$ cat src/rtl/sweep_pkg.sv
// Shared types and helpers for the subcircuit sweep sequencer.
package sweep_pkg;

    localparam int unsigned TGL_W = 8;

    typedef enum logic [1:0] {
        ST_IDLE,
        ST_SETTLE,
        ST_SAMPLE,
        ST_DONE
    } sweep_state_e;

    // Sweep position to applied vector: Gray code keeps one input toggling per step.
    function automatic logic [31:0] order_vec(input logic [31:0] idx, input logic gray);
        return gray ? (idx ^ (idx >> 1)) : idx;
    endfunction

    function automatic logic [TGL_W-1:0] popcount(input logic [31:0] x);
        logic [TGL_W-1:0] n;
        n = '0;
        for (int unsigned i = 0; i < 32; i++) begin
            n = n + TGL_W'(x[i]);
        end
        return n;
    endfunction

endpackage

$ cat src/rtl/sweep_tgl_cnt.sv
// Saturating activity counter: adds inc_amt when inc_en is high, sticks at all-ones.
module sweep_tgl_cnt
    import sweep_pkg::*;
(
    input  logic             clk,
    input  logic             rst_n,
    input  logic             clr,
    input  logic             inc_en,
    input  logic [TGL_W-1:0] inc_amt,
    output logic [TGL_W-1:0] cnt
);

    logic [TGL_W:0] sum;

    always_comb begin
        sum = {1'b0, cnt} + {1'b0, inc_amt};
    end

    always_ff @(posedge clk or negedge rst_n) begin
        if (!rst_n) begin
            cnt <= '0;
        end else if (clr) begin
            cnt <= '0;
        end else if (inc_en) begin
            cnt <= sum[TGL_W] ? '1 : sum[TGL_W-1:0];
        end
    end

endmodule

$ cat src/rtl/subckt_sweep_ctrl.sv
// Exhaustive vector sweep of a small combinational subcircuit against a golden truth table.
// Define SWEEP_TOGGLE_CNT_EN to build the input/output switching-activity counters.
module subckt_sweep_ctrl
    import sweep_pkg::*;
#(
    parameter int unsigned          N_IN         = 4,
    parameter int unsigned          SETTLE       = 1,
    parameter logic [(1<<N_IN)-1:0] GOLDEN       = 16'hFF40,
    parameter bit                   GRAY_ORDER   = 1'b1,
    parameter bit                   STOP_ON_FAIL = 1'b0
) (
    input  logic             clk,
    input  logic             rst_n,
    input  logic             start_i,
    input  logic             abort_i,
    output logic [N_IN-1:0]  vec_o,
    input  logic             dut_out_i,
    output logic             busy_o,
    output logic             done_o,
    output logic             pass_o,
    output logic [N_IN-1:0]  fail_vec_o,
    output logic [N_IN:0]    fail_cnt_o,
    output logic [TGL_W-1:0] in_tgl_o,
    output logic [TGL_W-1:0] out_tgl_o
);

    localparam int unsigned CNT_W = (SETTLE > 1) ? $clog2(SETTLE) : 1;

    sweep_state_e state, state_nxt;

    logic [N_IN-1:0]  idx;
    logic [N_IN-1:0]  idx_inc;
    logic [N_IN-1:0]  vec_nxt;
    logic [CNT_W-1:0] settle_cnt;
    logic             mismatch;
    logic             last_vec;
    logic             settle_end;
    logic             accept;
    logic             advance;
    logic             sample;
    logic             do_abort;

    assign idx_inc    = idx + N_IN'(1);
    assign vec_nxt    = N_IN'(order_vec(32'(idx_inc), GRAY_ORDER));
    assign mismatch   = (dut_out_i != GOLDEN[vec_o]);
    assign last_vec   = (idx == '1);
    assign settle_end = (settle_cnt == CNT_W'(SETTLE - 1));

    always_ff @(posedge clk or negedge rst_n) begin
        if (!rst_n) begin
            state <= ST_IDLE;
        end else begin
            state <= state_nxt;
        end
    end

    always_comb begin
        state_nxt = state;
        accept    = 1'b0;
        advance   = 1'b0;
        sample    = 1'b0;
        do_abort  = 1'b0;
        // Abort wins over everything, including the final sample of a sweep.
        if (state != ST_IDLE && abort_i) begin
            state_nxt = ST_IDLE;
            do_abort  = 1'b1;
        end else begin
            case (state)
                ST_IDLE: begin
                    if (start_i) begin
                        state_nxt = ST_SETTLE;
                        accept    = 1'b1;
                    end
                end
                ST_SETTLE: begin
                    if (settle_end) begin
                        state_nxt = ST_SAMPLE;
                    end
                end
                ST_SAMPLE: begin
                    sample = 1'b1;
                    if (last_vec || (STOP_ON_FAIL && mismatch)) begin
                        state_nxt = ST_DONE;
                    end else begin
                        state_nxt = ST_SETTLE;
                        advance   = 1'b1;
                    end
                end
                ST_DONE: begin
                    state_nxt = ST_IDLE;
                end
                default: begin
                    state_nxt = ST_IDLE;
                end
            endcase
        end
    end

    assign busy_o = (state == ST_SETTLE) || (state == ST_SAMPLE);
    assign done_o = (state == ST_DONE);

    always_ff @(posedge clk or negedge rst_n) begin
        if (!rst_n) begin
            idx        <= '0;
            vec_o      <= '0;
            settle_cnt <= '0;
            pass_o     <= 1'b0;
            fail_vec_o <= '0;
            fail_cnt_o <= '0;
        end else if (do_abort) begin
            idx    <= '0;
            vec_o  <= '0;
            pass_o <= 1'b0;
        end else if (accept) begin
            idx        <= '0;
            vec_o      <= N_IN'(order_vec(32'd0, GRAY_ORDER));
            settle_cnt <= '0;
            pass_o     <= 1'b1;
            fail_vec_o <= '0;
            fail_cnt_o <= '0;
        end else begin
            if (state == ST_SETTLE) begin
                settle_cnt <= settle_cnt + CNT_W'(1);
            end
            if (sample && mismatch) begin
                fail_cnt_o <= fail_cnt_o + (N_IN + 1)'(1);
                pass_o     <= 1'b0;
                if (fail_cnt_o == '0) begin
                    fail_vec_o <= vec_o;
                end
            end
            if (advance) begin
                idx        <= idx_inc;
                vec_o      <= vec_nxt;
                settle_cnt <= '0;
            end
        end
    end

`ifdef SWEEP_TOGGLE_CNT_EN
    logic prev_smp;
    logic have_prev;
    logic out_chg;

    // First sample of a sweep has no predecessor and never counts as a change.
    always_ff @(posedge clk or negedge rst_n) begin
        if (!rst_n) begin
            prev_smp  <= 1'b0;
            have_prev <= 1'b0;
        end else if (accept) begin
            prev_smp  <= 1'b0;
            have_prev <= 1'b0;
        end else if (sample && !do_abort) begin
            prev_smp  <= dut_out_i;
            have_prev <= 1'b1;
        end
    end

    assign out_chg = sample && have_prev && (dut_out_i != prev_smp);

    sweep_tgl_cnt u_in_tgl (
        .clk     (clk),
        .rst_n   (rst_n),
        .clr     (accept),
        .inc_en  (advance),
        .inc_amt (popcount(32'(vec_o ^ vec_nxt))),
        .cnt     (in_tgl_o)
    );

    sweep_tgl_cnt u_out_tgl (
        .clk     (clk),
        .rst_n   (rst_n),
        .clr     (accept),
        .inc_en  (out_chg),
        .inc_amt (TGL_W'(1)),
        .cnt     (out_tgl_o)
    );
`else
    assign in_tgl_o  = '0;
    assign out_tgl_o = '0;
`endif

endmodule

$ cat config.mk
export PLATFORM = asap7
export DESIGN_NAME = subckt_sweep_ctrl
export DESIGN_NICKNAME = d
export VERILOG_FILES = /design/src/rtl/sweep_pkg.sv /design/src/rtl/sweep_tgl_cnt.sv /design/src/rtl/subckt_sweep_ctrl.sv
export SDC_FILE = /design/constraint.sdc
export NUM_CORES = 1
export LEC_CHECK = 0
export BUFFER_PORTS_ARGS = -buffer_cell BUFx2_ASAP7_75t_R
export CAP_MARGIN = 20
export CORE_ASPECT_RATIO = 0.5
export CORE_UTILIZATION = 48
export CORNER = BC
export DETAILED_ROUTE_END_ITERATION = 8
export PLACE_DENSITY = 0.73
export SYNTH_ARGS = -nofsm -noshare
export SYNTH_HDL_FRONTEND = slang
export SYNTH_SLANG_ARGS = --single-unit
$ cat constraint.sdc
# times in ps, capacitances in fF
create_clock -name clk -period 180 [get_ports clk]
set_input_delay 18 -clock clk [delete_from_list [all_inputs] [get_ports clk]]
set_output_delay 18 -clock clk [all_outputs]
set_load 0.5 [all_outputs]
==> results.yml, run 1 <==
place:
  finalWeightedCongestion: 0.5473
  io_buffers: 20
  postPlaceCellArea_um2: 22.21
  place_hpwl_um: 264
  place_ws_ps: -5.811
  dp.cells: 224
floorplanning:
  die_w_um: 10.71
  core_um2: 34.99
  start_util: 0.5208
  ios: 37
  rows: 15
  die_h_um: 6.357
  die_area_um2: 68.11
setup_path:
  cp.required_ps: 204
  path_class: "flip-flop to flip-flop"
  path_common_cell: "OA211x2"
  critPathMaxFanout: 5
  reg2reg_depth: 5
  worstSetupStartpoint: "vec_o[1]"
  start_kind: "flip-flop"
  reg2reg_slack_ps: 4
  worstPathArrival_ps: 201
  slowest_stage: "DFFASRHQNx1"
  r2r-start: "vec_o[1]"
  timing.rr.end: "fail_vec_o[0]"
  worst_path_largest_cell_delay_ps: 46
  crit_chain: "OR2x2 -> OA211x2 -> OR4x2 -> NOR2x1 -> OA211x2"
  worst_setup_path_end_kind: "flip-flop"
clocking:
  clk_latency_ps: 34
  root_buffer: "BUFx2"
  clkSlewWorstSetupHoldPaths_ps: 26
  cts_buffers: 3
  clock-sinks: 20
  cts_tree: "done"
  cts.htree.levels: 1
  clock_path_buffers: 2
drt:
  dr.pass1.iters: 4
  vias_per_cell: 5.852
  wl_per_cell_um: 1.456
  ant_nets: 0
  wl_um: 345
  route.vias.total: 1387
  drt_iter0_drc: 7
  drc: 0
timing:
  fin_hold_ws_ps: 3.561
  fmax_ghz: 5.673
  hold_viol_final: 0
  worst_slew_margin_rel: 0.8091
  tightest_slew_ps: 61.10
  fin_crit_ps: 176.3
  post-route-period-util: 0.9793
  timing.setup.tns_ps: 0
  setup_violations: 0
  skew_ps: 1.600
  maxSlewViolCount: 0
  setup_slack_ps: 3.728
  grt_setup_unrepaired: "yes"
worst_hold_path:
  hold_end: "state[1]"
  hold_path.class: "input port to flip-flop"
  hold_path_depth: 3
  hold_start: "abort_i"
logic_synthesis:
  yosys_warnings: 1
  ys_ff_latch: 20
  synth-seq-area-share: 0.4160
  synth_area_um2: 18.23
  synth.avg_cell_area_um2: 0.1293
  ys.flop_type: "DFFASRHQNx1"
  synthArstFlopShare: 1.000
  ys_types: 27
  syn_inst: 141
pwr:
  p_int_mw: 0.3134
  p_seq_frac: 0.336
  power_density_mw_per_mm2: 22400
  swShare: 0.3991
  vdd_ir_drop_max_v: 0.005592
  clkPwrFrac: 0.156
  power.switching_mw: 0.2082
  comb_power_share: 0.508
  leakagePower_nw: 12.79
status:
  outcome: "finished clean"
final_layout:
  finish.instance_area_um2: 23.28
  area_growth_pct: 27.76
  finalNonFillerCells: 237
  drive_gt1_frac: 0.3768
  nFillCells: 180
  layout.nets: 213
  final_cell_mix: "BUFx2 (28), BUFx3 (24), DFFASRHQNx1 (20), TIEHIx1 (20), INVx1 (18)"
  final_common_cell: "BUFx2"
  antenna_cells: 0
global_route:
  grt_pass1_vias: 1260
  grt.total_usage: 0.06362
  grt_max_degree: 19
  grt_overflow: 0
  grt_pass1_wl_um: 555
flow_run:
  drv_cap: 0
## cell families (layout without fill, tap and decap cells)
logic type                Yosys count  after routing  synth area share
other                               2             36          0.004800
buffers and inverters              44             75            0.1512
xor gates and xnor gates            3              3           0.02640
DFF                                20             20            0.4160
AOI/OAI and AO/OA                  30             30            0.1824
and+or+nand+nor                    42             43            0.2192
## state kept, by name, indices dropped and copies added (netlist names)
register / count
fail_cnt_o: 5
fail_vec_o: 4
idx: 4
pass_o: 1
settle_cnt: 1
state: 2
vec_o: 3
## metrics by stage
step | util | total power [mW]
final | 0.6654 | 0.5216
after floorplan | - | 0.3669
after CTS | 0.6592 | 0.5180
after global placement | 0.6346 | 0.4312
after detailed placement | 0.6346 | 0.4345
after global routing | 0.6654 | 0.5408
## layout make-up
cell class / instances / area (um^2) / share of cell area
Tap cell: 30 / 0.8748 / 0.03757
Clock buffer: 3 / 0.2187 / 0.009393
Inverter: 21 / 0.9623 / 0.04133
Tie cell: 36 / 1.575 / 0.06763
Sequential cell: 20 / 7.582 / 0.3256
Clock inverter: 1 / 0.07290 / 0.003131
Timing Repair Buffer: 50 / 4.068 / 0.1747
Multi-Input combinational cell: 76 / 7.932 / 0.3406
## critical path: cells and delay by family (launching register included)
kind,cells,cell delay [ps]
AND/OR/NAND/NOR,3,73
AO/OA/AOI/OAI,2,47
flip-flops,1,46
## worst max path at each step
| stage | endpoint | depth (start not counted) |
|---|---|---|
| after floorplan | fail_vec_o[0] | 6 |
| after global placement | fail_vec_o[1] | 5 |
| after detailed placement | fail_vec_o[0] | 5 |
| after CTS | fail_cnt_o[4] | 7 |
| after global routing | fail_vec_o[2] | 5 |
| final | fail_vec_o[0] | 5 |
## Yosys cell counts (3+ instances only)
cell / number / area [um^2]
BUFx2: 21 / 1.531
DFFASRHQNx1: 20 / 7.582
INVx1: 20 / 0.8748
OR3x1: 11 / 0.9623
AO21x1: 9 / 0.7873
NAND2x1: 6 / 0.5249
OA211x2: 6 / 0.6998
NOR2x1: 5 / 0.4374
OAI21x1: 5 / 0.5832
OR4x1: 5 / 0.5103
AOI21x1: 4 / 0.4666
OAI22x1: 4 / 0.5832
AND2x2: 3 / 0.2624
AND3x1: 3 / 0.2624
OR2x2: 3 / 0.2624
## power groups by stage
stage,Sequential [mW],Clock [mW],Combinational [mW]
floorplan,0.175,0,0.192
global placement,0.179,0,0.252
detailed placement,0.179,0,0.255
CTS,0.175,0.0828,0.260
global route,0.177,0.0868,0.277
finish,0.175,0.0815,0.265
## metal layers
| metal | global-route usage | part of all wire | up-vias | wire length [um] |
|---|---|---|---|---|
| M1 | - | - | 547 | - |
| M2 | 0.1358 | 0.34 | 742 | 117 |
| M3 | 0.1194 | 0.48 | 79 | 165 |
| M4 | 0.03659 | 0.14 | 19 | 47 |
| M5 | 0.02210 | 0.043 | 0 | 15 |
| M6 | 0 | 0 | 0 | 0 |
| M7 | 0 | 0 | - | 0 |
## what timing repair did
| item | in CTS | in global routing |
|---|---|---|
| setup buffers | 1 | 2 |
| pin swaps | 1 | 5 |
| hold buffers | 5 | 0 |
| resized for setup | 1 | 3 |
| endpoints found under the setup margin | 7 | 8 |
| gates cloned | 1 | 0 |
| endpoints found under the hold margin | 21 | 0 |
(Power assumes the default switching activity.)
==> run 2, diff against run 1 <==
--- a/config.mk
+++ b/config.mk
@@ -5,13 +5,14 @@
 export SDC_FILE = /design/constraint.sdc
 export NUM_CORES = 1
 export LEC_CHECK = 0
-export BUFFER_PORTS_ARGS = -buffer_cell BUFx2_ASAP7_75t_R
+export BUFFER_PORTS_ARGS = -buffer_cell BUFx3_ASAP7_75t_R
 export CAP_MARGIN = 20
 export CORE_ASPECT_RATIO = 0.5
 export CORE_UTILIZATION = 48
 export CORNER = BC
 export DETAILED_ROUTE_END_ITERATION = 8
 export PLACE_DENSITY = 0.73
+export RECOVER_POWER = 100
 export SYNTH_ARGS = -nofsm -noshare
 export SYNTH_HDL_FRONTEND = slang
 export SYNTH_SLANG_ARGS = --single-unit
==> run 2 against run 1 <==
Power rose by 4.1%. Sequential power barely moved. Largest power group unchanged. Worst setup slack got worse by 1.5 ps. Fmax fell by 0.83%. Clock skew rose by 1.2 ps. Non-clock buffer count fell by 1. Count of clock-buffer cells in the layout rose by 1. Flip-flop and latch count did not move. Global-route usage rose by 0.074 points.
==> results.yml, run 2 (synthesis gave the netlist of run 1 again) <==
setup_path:
  path_class: "flip-flop to flip-flop"
  start_kind: "flip-flop"
  reg2reg_depth: 7
  worst_setup_path_end_kind: "flip-flop"
  timing.rr.end: "fail_cnt_o[4]"
  cp.required_ps: 203
  reg2reg_slack_ps: 2
  r2r-start: "vec_o[2]"
  critPathMaxFanout: 3
  worstPathArrival_ps: 200
clocking:
  clkSlewWorstSetupHoldPaths_ps: 25
  cts.htree.levels: 1
  clock-sinks: 20
  cts_tree: "done"
  clk_latency_ps: 35
  cts_buffers: 3
  root_buffer: "BUFx2"
  clock_path_buffers: 2
drt:
  drt_iter0_drc: 40
  route.vias.total: 1408
  ant_nets: 0
  drc: 0
  vias_per_cell: 5.966
  wl_um: 344
  wl_per_cell_um: 1.458
  dr.pass1.iters: 4
flow_run:
  drv_cap: 0
timing:
  maxSlewViolCount: 0
  skew_ps: 2.770
  setup_slack_ps: 2.246
  fin_crit_ps: 177.8
  tightest_slew_ps: 65.01
  fmax_ghz: 5.626
  post-route-period-util: 0.9875
  setup_violations: 0
  fin_hold_ws_ps: 7.831
  hold_viol_final: 0
  worst_slew_margin_rel: 0.7969
  grt_setup_unrepaired: "yes"
final_layout:
  largest-register: "fail_cnt_o"
  finalNonFillerCells: 236
  final_cell_mix: "BUFx3 (31), BUFx2 (20), DFFASRHQNx1 (20), TIEHIx1 (20), INVx1 (18)"
  layout.nets: 212
  drive_gt1_frac: 0.3738
  largest_reg_flops: 5
  final_common_cell: "BUFx3"
  area_growth_pct: 28.56
  reg_top3: "fail_cnt_o (5), fail_vec_o (4), idx (4)"
  antenna_cells: 0
  finish.instance_area_um2: 23.43
global_route:
  grt_pass1_vias: 1337
  grt.total_usage: 0.06437
  grt_overflow: 0
  grt_max_degree: 21
  grt_pass1_wl_um: 563
status:
  outcome: "finished clean"
place:
  finalWeightedCongestion: 0.5425
  io_buffers: 20
  postPlaceCellArea_um2: 22.41
  place_ws_ps: -8.565
  place_hpwl_um: 274.8
  dp.cells: 223
pwr:
  finalPower_mw: 0.5429
  leakagePower_nw: 12.96
  power_density_mw_per_mm2: 23170
  vdd_ir_drop_max_v: 0.004437
floorplanning:
  core_um2: 34.99
  die_w_um: 10.71
  start_util: 0.5208
  die_area_um2: 68.11
  die_h_um: 6.357
  rows: 15
  ios: 37
worst_hold_path:
  hold_start: "start_i"
  hold_path_depth: 3
  hold_path.class: "input port to flip-flop"
  hold_end: "state[0]"
run 2: changes by cell type in the layout (fill, tap and decap cells not counted):
cell,before,now
INVx2,3,2
BUFx8,0,1
BUFx2,28,20
BUFx3,24,31
run 2: timing repair:
item,CTS,global route
resized for setup,1,4
gates cloned,1,0
endpoints found under the setup margin,8,8
pin swaps,1,8
hold endpoints to repair,21,0
hold buffers,4,0
setup buffers,1,3
run 2: layout make-up:
class                   count  area, um^2
clock buffers               4      0.3937
fillers                   192       11.56
inverters                  21      0.9769
multi-input cells          76       7.932
flip-flops and latches     20       7.582
well taps                  30      0.8748
tie cells                  36       1.575
repair buffers             49       4.097
run 2: layer usage:
metal,up-vias,routed length (um),track usage
M2,757,127,0.1397
M4,21,41,0.03354
M7,-,0,0
M1,545,-,-
M5,0,14,0.02146
M6,0,0,0
M3,85,160,0.1222
run 2: how the worst max path moves through the flow:
stage                     startpoint            end  slack, ps  cells past startpoint
after global routing        vec_o[2]  fail_cnt_o[4]         -2                      7
after CTS                   vec_o[1]  fail_cnt_o[4]         -1                      7
after detailed placement    vec_o[2]  fail_vec_o[3]         -9                      5
after floorplan             vec_o[1]  fail_vec_o[0]         -6                      6
final                       vec_o[2]  fail_cnt_o[4]          2                      7
after global placement      vec_o[2]  fail_vec_o[1]         -5                      5
run 2: critical path, stage by stage (launching register included):
cell and delay, ps:
DFFASRHQNx1 46, BUFx3 18, INVx3 6, AND4x1 28, BUFx3 17, OR3x1 19
OR3x1 14, AND3x1 17
run 2: power breakdown:
| group | switching, mW | internal (mW) | leakage [nW] |
|---|---|---|---|
| Combinational | 0.129 | 0.139 | 10.6 |
| Clock | 0.0518 | 0.0476 | 0.283 |
| Sequential | 0.0252 | 0.150 | 2.05 |
| Total | 0.206 | 0.337 | 13.0 |
run 2: through the flow:
step,utilization,TNS (ps)
floorplan,-,-33.52
global placement,0.6404,-20.02
detailed placement,0.6404,-39.72
CTS,0.6658,-1.311
global route,0.6696,-4.687
finish,0.6696,0
